--- src/rtl/spmmio_dbgmaster.sv ---
// spmmio_dbgmaster: debug bus master for the spmmio Wishbone bus.
// Takes fixed-format peek/poke commands from a byte stream (e.g. a host UART),
// runs one 32-bit classic Wishbone cycle per command, and returns a status
// byte, plus read data for reads, on a response byte stream.
// Stalled or unmapped slaves are abandoned after a bounded number of
// strobe cycles, so the master cannot hang.
module spmmio_dbgmaster #(
  parameter int timeout = 255  // max non-ack strobe cycles, 1..65535
) (
  input  logic        clk,
  input  logic        reset,
  input  logic [0:7]  rx_data,
  input  logic        rx_valid,
  output logic        rx_ready,
  output logic [0:7]  tx_data,
  output logic        tx_valid,
  input  logic        tx_ready,
  output logic [0:23] adr_o,
  output logic        cyc_o,
  output logic        stb_o,
  output logic [0:3]  sel_o,
  output logic        we_o,
  output logic [0:31] dat_o,
  input  logic        ack_i,
  input  logic [0:31] dat_i
);

  typedef enum logic [2:0] {IDLE, ADDR, WDATA, BUS, RESP} state_t;

  localparam logic [3:0]  op_nop   = 4'h0;
  localparam logic [3:0]  op_write = 4'h1;
  localparam logic [3:0]  op_read  = 4'h2;
  localparam logic [7:0]  resp_ok  = 8'h4B;
  localparam logic [7:0]  resp_tmo = 8'h54;
  localparam logic [7:0]  resp_bad = 8'h3F;
  // Counter value at which the current non-ack cycle is the last one allowed.
  localparam logic [15:0] last_wait = 16'(timeout - 1);

  state_t      state_reg;
  logic [15:0] wait_cnt_reg;   // strobe cycles seen without ack
  logic [2:0]  byte_cnt_reg;   // bytes taken in ADDR/WDATA, bytes still owed in RESP
  logic [0:31] rd_data_reg;    // read data, shifted out MSB byte first

  // Command parser, bus cycle sequencer and response sender in one FSM;
  // every output is a register so nothing reaches the pins combinationally.
  always_ff @(posedge clk) begin
    if (reset) begin
      state_reg    <= IDLE;
      wait_cnt_reg <= '0;
      byte_cnt_reg <= '0;
      rd_data_reg  <= '0;
      rx_ready     <= 1'b1;
      tx_valid     <= 1'b0;
      tx_data      <= '0;
      adr_o        <= '0;
      cyc_o        <= 1'b0;
      stb_o        <= 1'b0;
      sel_o        <= '0;
      we_o         <= 1'b0;
      dat_o        <= '0;
    end else begin
      case (state_reg)
        IDLE: begin
          if (rx_valid) begin
            byte_cnt_reg <= '0;
            case (rx_data[0:3])
              op_nop: ;  // sync byte: swallow and keep waiting
              op_write, op_read: begin
                we_o      <= (rx_data[0:3] == op_write);
                sel_o     <= rx_data[4:7];
                state_reg <= ADDR;
              end
              default: begin
                // Unknown opcode: report it and do not attempt any framing.
                rx_ready  <= 1'b0;
                tx_data   <= resp_bad;
                tx_valid  <= 1'b1;
                state_reg <= RESP;
              end
            endcase
          end
        end

        ADDR: begin
          if (rx_valid) begin
            byte_cnt_reg <= byte_cnt_reg + 3'd1;
            if (byte_cnt_reg == 3'd2) begin
              // Last address byte: the word-offset bits never leave the master.
              adr_o        <= {adr_o[8:23], rx_data[0:5], 2'b00};
              byte_cnt_reg <= '0;
              if (we_o) begin
                state_reg <= WDATA;
              end else begin
                rx_ready     <= 1'b0;
                cyc_o        <= 1'b1;
                stb_o        <= 1'b1;
                wait_cnt_reg <= '0;
                state_reg    <= BUS;
              end
            end else begin
              adr_o <= {adr_o[8:23], rx_data};
            end
          end
        end

        WDATA: begin
          if (rx_valid) begin
            dat_o        <= {dat_o[8:31], rx_data};
            byte_cnt_reg <= byte_cnt_reg + 3'd1;
            if (byte_cnt_reg == 3'd3) begin
              rx_ready     <= 1'b0;
              cyc_o        <= 1'b1;
              stb_o        <= 1'b1;
              wait_cnt_reg <= '0;
              state_reg    <= BUS;
            end
          end
        end

        BUS: begin
          // Ack wins over timeout when both land on the same edge.
          if (ack_i) begin
            cyc_o        <= 1'b0;
            stb_o        <= 1'b0;
            rd_data_reg  <= dat_i;
            tx_data      <= resp_ok;
            tx_valid     <= 1'b1;
            byte_cnt_reg <= we_o ? 3'd0 : 3'd4;
            state_reg    <= RESP;
          end else if (wait_cnt_reg == last_wait) begin
            cyc_o        <= 1'b0;
            stb_o        <= 1'b0;
            tx_data      <= resp_tmo;
            tx_valid     <= 1'b1;
            byte_cnt_reg <= '0;
            state_reg    <= RESP;
          end else begin
            wait_cnt_reg <= wait_cnt_reg + 16'd1;
          end
        end

        RESP: begin
          // tx_data only moves on an accepted handshake, so it holds under backpressure.
          if (tx_ready) begin
            if (byte_cnt_reg == 3'd0) begin
              tx_valid  <= 1'b0;
              rx_ready  <= 1'b1;
              state_reg <= IDLE;
            end else begin
              tx_data      <= rd_data_reg[0:7];
              rd_data_reg  <= {rd_data_reg[8:31], 8'h00};
              byte_cnt_reg <= byte_cnt_reg - 3'd1;
            end
          end
        end

        default: begin
          state_reg <= IDLE;
          rx_ready  <= 1'b1;
          tx_valid  <= 1'b0;
          cyc_o     <= 1'b0;
          stb_o     <= 1'b0;
        end
      endcase
    end
  end

endmodule

--- config.mk ---
export PLATFORM = asap7
export DESIGN_NAME = spmmio_dbgmaster
export DESIGN_NICKNAME = d
export VERILOG_FILES = /design/src/rtl/spmmio_dbgmaster.sv
export SDC_FILE = /design/constraint.sdc
export NUM_CORES = 1
export LEC_CHECK = 0
export ABC_AREA = 1
export CORE_ASPECT_RATIO = 0.75
export CORE_MARGIN = 1.2
export CORE_UTILIZATION = 50
export CORNER = TC
export DETAILED_ROUTE_END_ITERATION = 7
export DONT_BUFFER_PORTS = 1
export PLACE_DENSITY_LB_ADDON = 0.25
export SLEW_MARGIN = 20
export SYNTH_ARGS = -nofsm -noshare
export SYNTH_HDL_FRONTEND = slang
export SYNTH_SLANG_ARGS = --single-unit
--- constraint.sdc ---
# times in ps, capacitances in fF
create_clock -name clk -period 436 [get_ports clk]
set_input_delay 43.6 -clock clk [delete_from_list [all_inputs] [get_ports clk]]
set_output_delay 43.6 -clock clk [all_outputs]
set_load 2 [all_outputs]
# Word-level counts from Yosys, hierarchy flattened
# Cells that the tools add are included.
# W data, S select, Z words.
[word_totals]
register_bits = 126
word_cells = 131
inputBits = 45
output_inout_bits = 73
[classes]
muxes = 67
addsub = 3
n_eq_ne = 24
bitwise = 3
n_reduce_logical = 22
[op_table]
columns = ["cell", "count"]
rows = [
  ["$mux W16", 7],
  ["$mux W32", 3],
  ["$pmux W32 S2", 1],
  ["$mux W3", 18],
  ["$mux W8", 6],
  ["$pmux W16 S3", 1],
  ["$pmux W3 S5", 2],
  ["$ne A2 B2 Y1 const B", 14],
  ["$pmux W8 S3", 1],
  ["$mux W1", 23],
  ["$add A16 B1 Y16 const B", 1],
  ["$eq A16 B8 Y1 const B", 1],
  ["$reduce_and A7 Y1", 2],
  ["$eq A3 B2 Y1 const B", 4],
  ["$reduce_and A6 Y1", 2],
  ["$reduce_and A10 Y1", 1],
  ["$reduce_and A9 Y1", 1],
  ["$pmux W1 S4", 2],
  ["$reduce_and A8 Y1", 1],
  ["$logic_not A3 Y1", 2],
  ["$pmux W3 S2", 1],
  ["$reduce_bool A3 Y1", 2],
  ["$reduce_or A2 Y1", 3],
  ["$pmux W1 S5", 1],
  ["other kinds (16)", 19],
]

# Logic depth before layout (Yosys ltp)
# Gate-level depths: netlist of the first run.
[depth]
word_depth = 5
depth_mapped = 11
depth_no_buf = 9

# Least setup slack after synthesis of the first run
# OpenSTA, ideal clock, no wires.
[synth_timing]
kind = "register to register"
from = "register byte_cnt_reg[0]"
to = "register tx_data[5] (netlist name)"
arrival_time_ps = 265.6
path_stages_with_launch = 10
required_ps = 414.5
n_path_buf = 1
setup_time_ps = 21.5
period_less_slack_ps = 287.1
slack_ps = 148.9
cell_sequence = "DFFHQNx1 > NAND2x1 > NOR2x1 > NAND2x2 > INVx3 > AO21x1 > NOR2x2 > BUFx12f > NAND3x1 > AOI21x1"
[synth_via]
elab_chain_cells = 3
[synth_lines]
columns = ["element", "line", "text"]
rows = [
  ["start, declared", "41", "logic [2:0] byte_cnt_reg;"],
  ["start signal, assigned", "86", "byte_cnt_reg <= byte_cnt_reg + 3'd1;"],
  ["start signal, assigned", "109", "byte_cnt_reg <= byte_cnt_reg + 3'd1;"],
  ["start signal, assigned", "128", "byte_cnt_reg <= we_o ? 3'd0 : 3'd4;"],
  ["$logic_not A3 Y1", "145", "if (byte_cnt_reg == 3'd0) begin"],
  ["$ne A2 B2 Y1 (no source line)", "--", ""],
  ["$reduce_and A6 Y1 (no source line)", "--", ""],
  ["end signal, assigned", "126", "tx_data <= resp_ok;"],
  ["end signal, assigned", "133", "tx_data <= resp_tmo;"],
  ["end signal, assigned", "150", "tx_data <= rd_data_reg[0:7];"],
  ["end, declared", "15", "output logic [0:7] tx_data,"],
]
# No other way between the ends.
# A chain may end at the register's enable or synchronous reset.

# Worst setup path in the final report of the first run
[layout_timing]
from = "register state_reg[0]"
to = "register rd_data_reg[31] (netlist name)"
[layout_via]
elab_chain_cells = 3
word_cells_on_any_way = 8
cone_classes = "5 x eq/ne; 1 x mux; 2 x reduce/logical"
[layout_lines]
columns = ["element", "line", "text"]
rows = [
  ["start, declared", "39", "state_t state_reg;"],
  ["start signal, assigned", "48", "state_reg <= IDLE;"],
  ["start signal, assigned", "71", "state_reg <= ADDR;"],
  ["start signal, assigned", "78", "state_reg <= RESP;"],
  ["$eq A3 B2 Y1 or $eq A3 B3 Y1 (tied branches)", "62", "case (state_reg)"],
  ["$ne A2 B2 Y1 (no source line) or $reduce_bool A2 Y1 (tied branches)", "--", ""],
  ["$reduce_and A4 Y1 (no source line)", "--", ""],
  ["end signal, assigned", "125", "rd_data_reg <= dat_i;"],
  ["end signal, assigned", "151", "rd_data_reg <= {rd_data_reg[8:31], 8'h00};"],
  ["end, declared", "42", "logic [0:31] rd_data_reg;"],
]
# Several ways; a longest one is shown, not always the timed one.

==> flow_summary.json, run 1 <==
{
  "internal-power_w": 0.000887,
  "viasPerCell": 7.06,
  "syn_avg_cell_area_sq_um": 0.124,
  "tritoncts": "done",
  "fin_ws_ps": 45.4,
  "synth_area_leader_cell": "DFFHQNx1",
  "via_count": 6678,
  "drtPass1Iterations": 4,
  "wirelength_um": 1860,
  "fin_setup_tns_ps": 0,
  "grt_pass1_wl_um": 3010,
  "yosys.cell_types.count": 30,
  "endpoint_kind": "flip-flop",
  "synth-adder-area-share": 0,
  "gp_congestion": 0.562,
  "postSynthCellCount": 776,
  "period_needed_ps": 391,
  "power_switching_share": 0.370,
  "area_growth_pct": 13.1,
  "setup_viol": 0,
  "h-tree-depth": 4,
  "whs_ps": 1.72,
  "rsz0062_at_grt": "no",
  "synthTopCellsByArea": "DFFHQNx1 38%, NAND2x1 12%, AOI21x1 7.6%",
  "yosysSeqAreaShare": 0.382,
  "die_w_um": 18.4,
  "overflow": 0,
  "wl_per_cell_um": 1.97,
  "crit_fanout": 25,
  "crit_cells": 9,
  "crit_top_cell": "NAND2x1",
  "track_usage": 0.0857,
  "synth_area_sq_um": 96.1,
  "start_util": 0.520,
  "crit_family": "simple AND/OR/NAND/NOR gates",
  "slowest_stage": "DFFHQNx1",
  "cts_root_buffer": "BUFx4",
  "synth_compound_area_frac": 0.277,
  "synth_ff_type": "DFFHQNx1",
  "comb_power_share": 0.358,
  "yosysMostFrequentCell": "NAND2x1",
  "die_h_um": 14.4,
  "tightestPinTransition_ps": 210,
  "power.density_nw_per_um2": 13000,
  "cts_num_sinks": 126,
  "num_io_pins": 118,
  "min_period_over_period": 0.896,
  "synthesis.nets": 821,
  "synth_common_cells": "129 x NAND2x1, 126 x DFFHQNx1, 120 x INVx1, 63 x AOI21x1, 59 x AO21x1",
  "cts_setup_buffers": 0,
  "die_area_sq_um": 265,
  "maxCapViolations": 0,
  "p_sw_w": 0.000522,
  "multi_input_area_sq_um": 49.8,
  "n_antenna_cell": 0,
  "path_cells": "NOR2x1, AND2x4, NAND2x1, NAND2x1, NAND2x2, BUFx3, AO21x1, BUFx2, AND3x1",
  "relSlewSlack": 0.345,
  "p_clk_frac": 0.283,
  "whs_path_depth": 2,
  "fillCellCount": 905,
  "min_path_type": "input pin to flip-flop",
  "max_stage_delay_ps": 83,
  "cts_max_path_buffers": 2,
  "yosysWarnings": 1,
  "nets": 892,
  "hpwl_um": 1280,
  "ys_ff_latch": 126,
  "drt_iter0_markers": 145,
  "synth_comb_area_leader": "compound AO/OA/AOI/OAI gates",
  "dp_slack_ps": 56.5,
  "reg2reg_depth": 9,
  "leakage_nw": 96.9,
  "portBuffers": 0,
  "synth_top_area_frac": 0.382,
  "startpoint_type": "flip-flop",
  "rows": 43,
  "critical_path_class": "flip-flop to flip-flop",
  "seq_area_sq_um": 36.7,
  "power.share.sequential": 0.359,
  "final_antenna_net_count": 0,
  "ir_drop_uv": 6310,
  "required_ps": 506,
  "synthXorXnorAreaFrac": 0.00167,
  "yosys.area_share.simple": 0.239,
  "clkTransAtPathRegs_ps": 16,
  "critPathBufInv": 2,
  "drv_slew": 0,
  "cts_buffers": 17,
  "ys_async_sr_fraction": 0,
  "drc": 0,
  "outcome": "finished, final reports clean",
  "power_w": 0.00141,
  "grt_max_degree": 70,
  "critPathArrivalTime_ps": 460,
  "clk_latency_ps": 86,
  "drive_above_1_share": 0.286,
  "fmax_ghz": 2.56,
  "dpl-instance-area_sq_um": 95.2,
  "final.setup_skew_ps": 5.74,
  "grt_pass1_vias": 6300,
  "hold_viol": 0,
  "design.core.area_sq_um": 185,
  "fin_area_sq_um": 109
}
[cell type report]
type                    count  share of cell area
inverters                 124              0.0508
multi-input cells         479               0.458
well taps                  86              0.0231
flip-flops and latches    126               0.338
clock buffers              20              0.0401
clock inverters            12              0.0219
repair buffers             99              0.0688
[power by group through the flow]
stage               sequential, W  clock, W  combinational (W)
CTS                      0.000507  0.000401           0.000504
finish                   0.000506  0.000399           0.000504
floorplan                0.000504         0           0.000468
global placement         0.000518         0           0.000453
global route             0.000509  0.000412           0.000530
detailed placement       0.000519         0           0.000459
[final timing paths]
kind                     start         endpoint  slack [ps]
hold / removal           reset  wait_cnt_reg[5]           2
hold reg to reg       rx_ready         rx_ready          60
setup / recovery  state_reg[0]  rd_data_reg[31]          45
setup reg to reg  state_reg[0]  rd_data_reg[31]          45
[metrics by stage]
step,cells,utilization
5_1_grt,946,0.588
2_1_floorplan,776,-
4_1_cts,945,0.588
3_5_place_dp,822,0.515
6_report,946,0.588
3_3_place_gp,822,0.515
[cell usage in the layout, fill, tap and decap left out, types with 2 or more instances in the layout]
master / n
NAND2x1: 129
DFFHQNx1: 126
INVx1: 119
BUFx2: 91
AOI21x1: 63
AO21x1: 59
OA211x2: 58
NOR2x1: 37
OAI21x1: 30
OA21x2: 29
NAND3x1: 22
BUFx10: 16
AND3x1: 11
AND2x2: 10
NAND2x2: 6
OR3x1: 6
BUFx3: 6
NOR2x2: 4
NOR3x1: 4
INVx5: 4
CKINVDCx5p33: 4
INVx3: 3
INVx2: 3
AOI211x1: 3
AO32x1: 2
BUFx24: 2
[layer usage]
layer  part of all wire  vias up  global-route usage  wire length [um]
M7                    0        -                   0                 0
M3                 0.47      356               0.163               871
M1                    -     2669                   -                 -
M4                0.085      106              0.0335               159
M2                 0.39     3547               0.194               734
M5                0.051        0              0.0296                94
M6                    0        0                   0                 0
[cell families after synthesis]
kind of cell              Yosys count
xor gates and xnor gates            1
AOI/OAI and AO/OA                 245
and+or+nand+nor                   233
DFF                               126
buffers and inverters             171
[repair_timing]
action                     in CTS  in global routing
hold buffers                   91                  1
setup endpoints to repair       0                  0
hold endpoints to repair       85                  2
No activity file was read; power rests on OpenSTA's default activity.
==> run 2: changes to the inputs <==
- CTS_BUF_LIST: not set -> BUFx16f_ASAP7_75t_R
==> flow_summary.json, run 2 (synthesis gave the netlist of run 1 again) <==
{
  "outcome": "finished, final reports clean",
  "clk_latency_ps": 60,
  "start_util": 0.520,
  "power.density_nw_per_um2": 14100,
  "fin_util": 0.567,
  "endpoint_kind": "flip-flop",
  "n_antenna_cell": 0,
  "h-tree-depth": 4,
  "drv_slew": 0,
  "final_antenna_net_count": 0,
  "hpwl_um": 1280,
  "layout_common_cells": "129 x NAND2x1, 126 x DFFHQNx1, 119 x INVx1",
  "dp_slack_ps": 56.5,
  "die_w_um": 18.4,
  "area_growth_pct": 9.11,
  "gp_congestion": 0.562,
  "fin_ws_ps": 45.9,
  "cts_buffers": 17,
  "rows": 43,
  "dp.cells": 822,
  "required_ps": 481,
  "fillCellCount": 940,
  "die_h_um": 14.4,
  "cts_root_buffer": "BUFx16f",
  "period_needed_ps": 390,
  "grt_max_degree": 70,
  "cts_max_path_buffers": 2,
  "setup_viol": 0,
  "stdcell_count": 870,
  "tightestPinTransition_ps": 210,
  "final.setup_skew_ps": 5.49,
  "rsz0062_at_grt": "no",
  "critPathArrivalTime_ps": 435,
  "drc": 0,
  "clkTransAtPathRegs_ps": 12,
  "ir_drop_uv": 5940,
  "track_usage": 0.0843,
  "crit_fanout": 19,
  "grt_pass1_wl_um": 2930,
  "layout_commonest_cell": "NAND2x1",
  "nets": 816,
  "min_period_over_period": 0.895,
  "overflow": 0,
  "whs_ps": 1.99,
  "fmax_ghz": 2.56,
  "hold_viol": 0,
  "relSlewSlack": 0.344,
  "startpoint_type": "flip-flop",
  "via_count": 6335,
  "drt_iter0_markers": 150,
  "leakage_nw": 93.7,
  "viasPerCell": 7.28,
  "tritoncts": "done",
  "wl_per_cell_um": 2.11,
  "die_area_sq_um": 265,
  "num_io_pins": 118,
  "grt_pass1_vias": 5900,
  "cts_setup_buffers": 0,
  "min_path_type": "input pin to flip-flop",
  "portBuffers": 0,
  "drtPass1Iterations": 3,
  "drive_above_1_share": 0.217,
  "design.core.area_sq_um": 185,
  "cts_num_sinks": 126,
  "fin_setup_tns_ps": 0,
  "wirelength_um": 1830,
  "critical_path_class": "flip-flop to flip-flop",
  "maxCapViolations": 0
}
## run 2: cell types whose count changed in the layout (fill, tap and decap cells not counted)
cell	previous run	this run
BUFx2	91	16
BUFx16f	0	19
BUFx10	16	0
BUFx24	2	0
BUFx4	1	0
BUFx4f	1	0
BUFx8	1	0
INVx2	3	4
## run 2: cell type report
class | count | area [sq um] | share of cell area
Sequential cell | 126 | 36.7 | 0.350
Timing Repair Buffer | 23 | 1.84 | 0.0175
Multi-Input combinational cell | 479 | 49.8 | 0.474
Tap cell | 86 | 2.51 | 0.0239
Inverter | 124 | 5.53 | 0.0527
Clock buffer | 19 | 6.09 | 0.0581
Clock inverter | 13 | 2.43 | 0.0232
## run 2: repair_timing
action / in CTS / in global routing
resized for setup: 0 / 0
hold endpoints to repair: 48 / 0
hold buffers: 16 / 0
## run 2: report_power, final
group | leakage (nW) | switching (W) | internal, W | total, W
registers | 27.8 | 0.0000469 | 0.000462 | 0.000509
clock network | 11.5 | 0.000191 | 0.000316 | 0.000507
logic | 54.4 | 0.000294 | 0.000171 | 0.000466
total | 93.7 | 0.000532 | 0.000949 | 0.00148
## run 2: layer usage
layer / routed length, um / global-route usage
M4: 156 / 0.0342
M3: 850 / 0.160
M5: 87 / 0.0250
M2: 739 / 0.193
M6: 0 / 0
M7: 0 / 0
## run 2: final timing paths
check	startpoint	end	slack, ps	depth (start not counted)
worst min-delay path	dat_i[26]	rd_data_reg[26]	2	2
worst min register to register	rx_ready	rx_ready	58	1
worst max register to register	state_reg[0]	byte_cnt_reg[2]	46	9
worst max-delay path	state_reg[0]	byte_cnt_reg[2]	46	9
## run 2: per-stage QoR
step	area (sq um)	total power, W
2_1_floorplan	96.1	0.000973
3_3_place_gp	95.2	0.000972
3_5_place_dp	95.2	0.000978
4_1_cts	105	0.00149
5_1_grt	105	0.00152
6_report	105	0.00148
## run 2: critical path, cell delays in order (launching register included)
cell and delay, ps:
DFFHQNx1 79, NAND2x2 41, NOR2x2 31, INVx3 19, BUFx3 42, NOR2x1 33
NOR2x2 53, NAND2x1 38, NAND2x1 22, AOI21x1 13
==> run 3: changes to the inputs <==
- CORE_UTILIZATION: 50 -> 45
==> flow_summary.json, run 3 (synthesis gave the netlist of run 1 again) <==
{
  "critical_path_class": "flip-flop to flip-flop",
  "hp-start": "dat_i[30]",
  "startpoint_type": "flip-flop",
  "cts_max_path_buffers": 2,
  "outcome": "finished, final reports clean",
  "wl_per_cell_um": 2.07,
  "dpl-instance-area_sq_um": 95.4,
  "final_antenna_net_count": 0,
  "wl_m4_um": 165,
  "fillCellCount": 1016,
  "drc": 0,
  "overflow": 0,
  "highest_layer": "M5",
  "rows": 46,
  "fmax_ghz": 2.57,
  "drtPass1Iterations": 4,
  "tightestPinTransition_ps": 226,
  "design.core.area_sq_um": 209,
  "hpwl_um": 1280,
  "fin_util": 0.503,
  "cts_num_sinks": 126,
  "r2r_start": "state_reg[1]",
  "wl_m2_um": 731,
  "track_usage": 0.0780,
  "critPathArrivalTime_ps": 435,
  "crit_fanout": 64,
  "setup_viol": 0,
  "nets": 817,
  "via_count": 6265,
  "drv_slew": 0,
  "fin_setup_tns_ps": 0,
  "period_needed_ps": 390,
  "cts_setup_buffers": 0,
  "num_io_pins": 118,
  "grt_pass1_vias": 5928,
  "power.density_nw_per_um2": 14100,
  "leakage_nw": 94.0,
  "hold_viol": 0,
  "min_path_type": "input pin to flip-flop",
  "n_antenna_cell": 0,
  "wirelength_um": 1820,
  "clkTransAtPathRegs_ps": 12,
  "grt_max_degree": 70,
  "min_period_over_period": 0.894,
  "cts_buffers": 17,
  "layout_common_cells": "129 x NAND2x1, 126 x DFFHQNx1, 120 x INVx1",
  "whs_ps": 0.890,
  "required_ps": 481,
  "grt_pass1_wl_um": 2930,
  "portBuffers": 0,
  "final.setup_skew_ps": 10.1,
  "h-tree-depth": 4,
  "start_util": 0.461,
  "clk_latency_ps": 62,
  "endpoint_kind": "flip-flop",
  "area_growth_pct": 9.04,
  "crit_start": "state_reg[1]",
  "maxCapViolations": 0,
  "die_area_sq_um": 290,
  "drive_above_1_share": 0.217,
  "rsz0062_at_grt": "no",
  "drt_iter0_markers": 160,
  "relSlewSlack": 0.294,
  "gp_congestion": 0.559,
  "cts_root_buffer": "BUFx16f",
  "layout_commonest_cell": "NAND2x1",
  "ctsResizeCount": 0,
  "viasPerCell": 7.14,
  "die_h_um": 15.1,
  "route.m3.wl_um": 823,
  "tritoncts": "done",
  "die_w_um": 19.3,
  "fin_area_sq_um": 105,
  "ir_drop_uv": 5190
}
==> run 3: area by class of cell <==
cell class / instances / area (sq um) / share of cell area
multi-input cells: 479 / 49.8 / 0.475
flip-flops and latches: 126 / 36.7 / 0.350
clock buffers: 20 / 6.42 / 0.0612
inverters: 124 / 5.53 / 0.0527
well taps: 92 / 2.68 / 0.0256
repair buffers: 24 / 1.95 / 0.0186
clock inverters: 12 / 1.75 / 0.0167
==> run 3: what timing repair did <==
action	in CTS	in global routing
hold buffers	16	2
hold endpoints to repair	50	2
endpoints found under the setup margin	0	0
==> run 3: routing by layer <==
layer / global-route usage / vias to the layer above
M1: - / 2519
M2: 0.176 / 3328
M3: 0.143 / 310
M4: 0.0346 / 108
M5: 0.0288 / 0
M6: 0 / 0
M7: 0 / -
==> run 3: critical path, stage by stage (launching register included) <==
cell and delay, ps:
DFFHQNx1 83, NAND2x2 32, NOR2x2 31, INVx3 22, BUFx3 62, NAND2x1 58
OAI21x1 22, NAND3x1 28, AOI21x1 15
==> run 3: path summary, 6_finish.rpt <==
path / end / slack [ps] / depth (start not counted)
setup / recovery: tx_data[7] / 46 / 8
setup reg to reg: tx_data[7] / 46 / 8
hold / removal: rd_data_reg[30] / 0.9 / 2
hold reg to reg: rx_ready / 59 / 1
==> run 3: per-stage QoR <==
step           power [W]  cells  setup slack (ps)
2_1_floorplan   0.000973    776               149
3_3_place_gp    0.000971    827              68.1
3_5_place_dp    0.000977    827              58.7
4_1_cts          0.00149    875              47.2
5_1_grt          0.00153    877              31.4
6_report         0.00148    877              46.3
==> run 3: where the power goes <==
part	total [W]	switching [W]	internal (W)
clock network	0.000508	0.000181	0.000327
logic	0.000465	0.000294	0.000171
registers	0.000509	0.0000466	0.000462
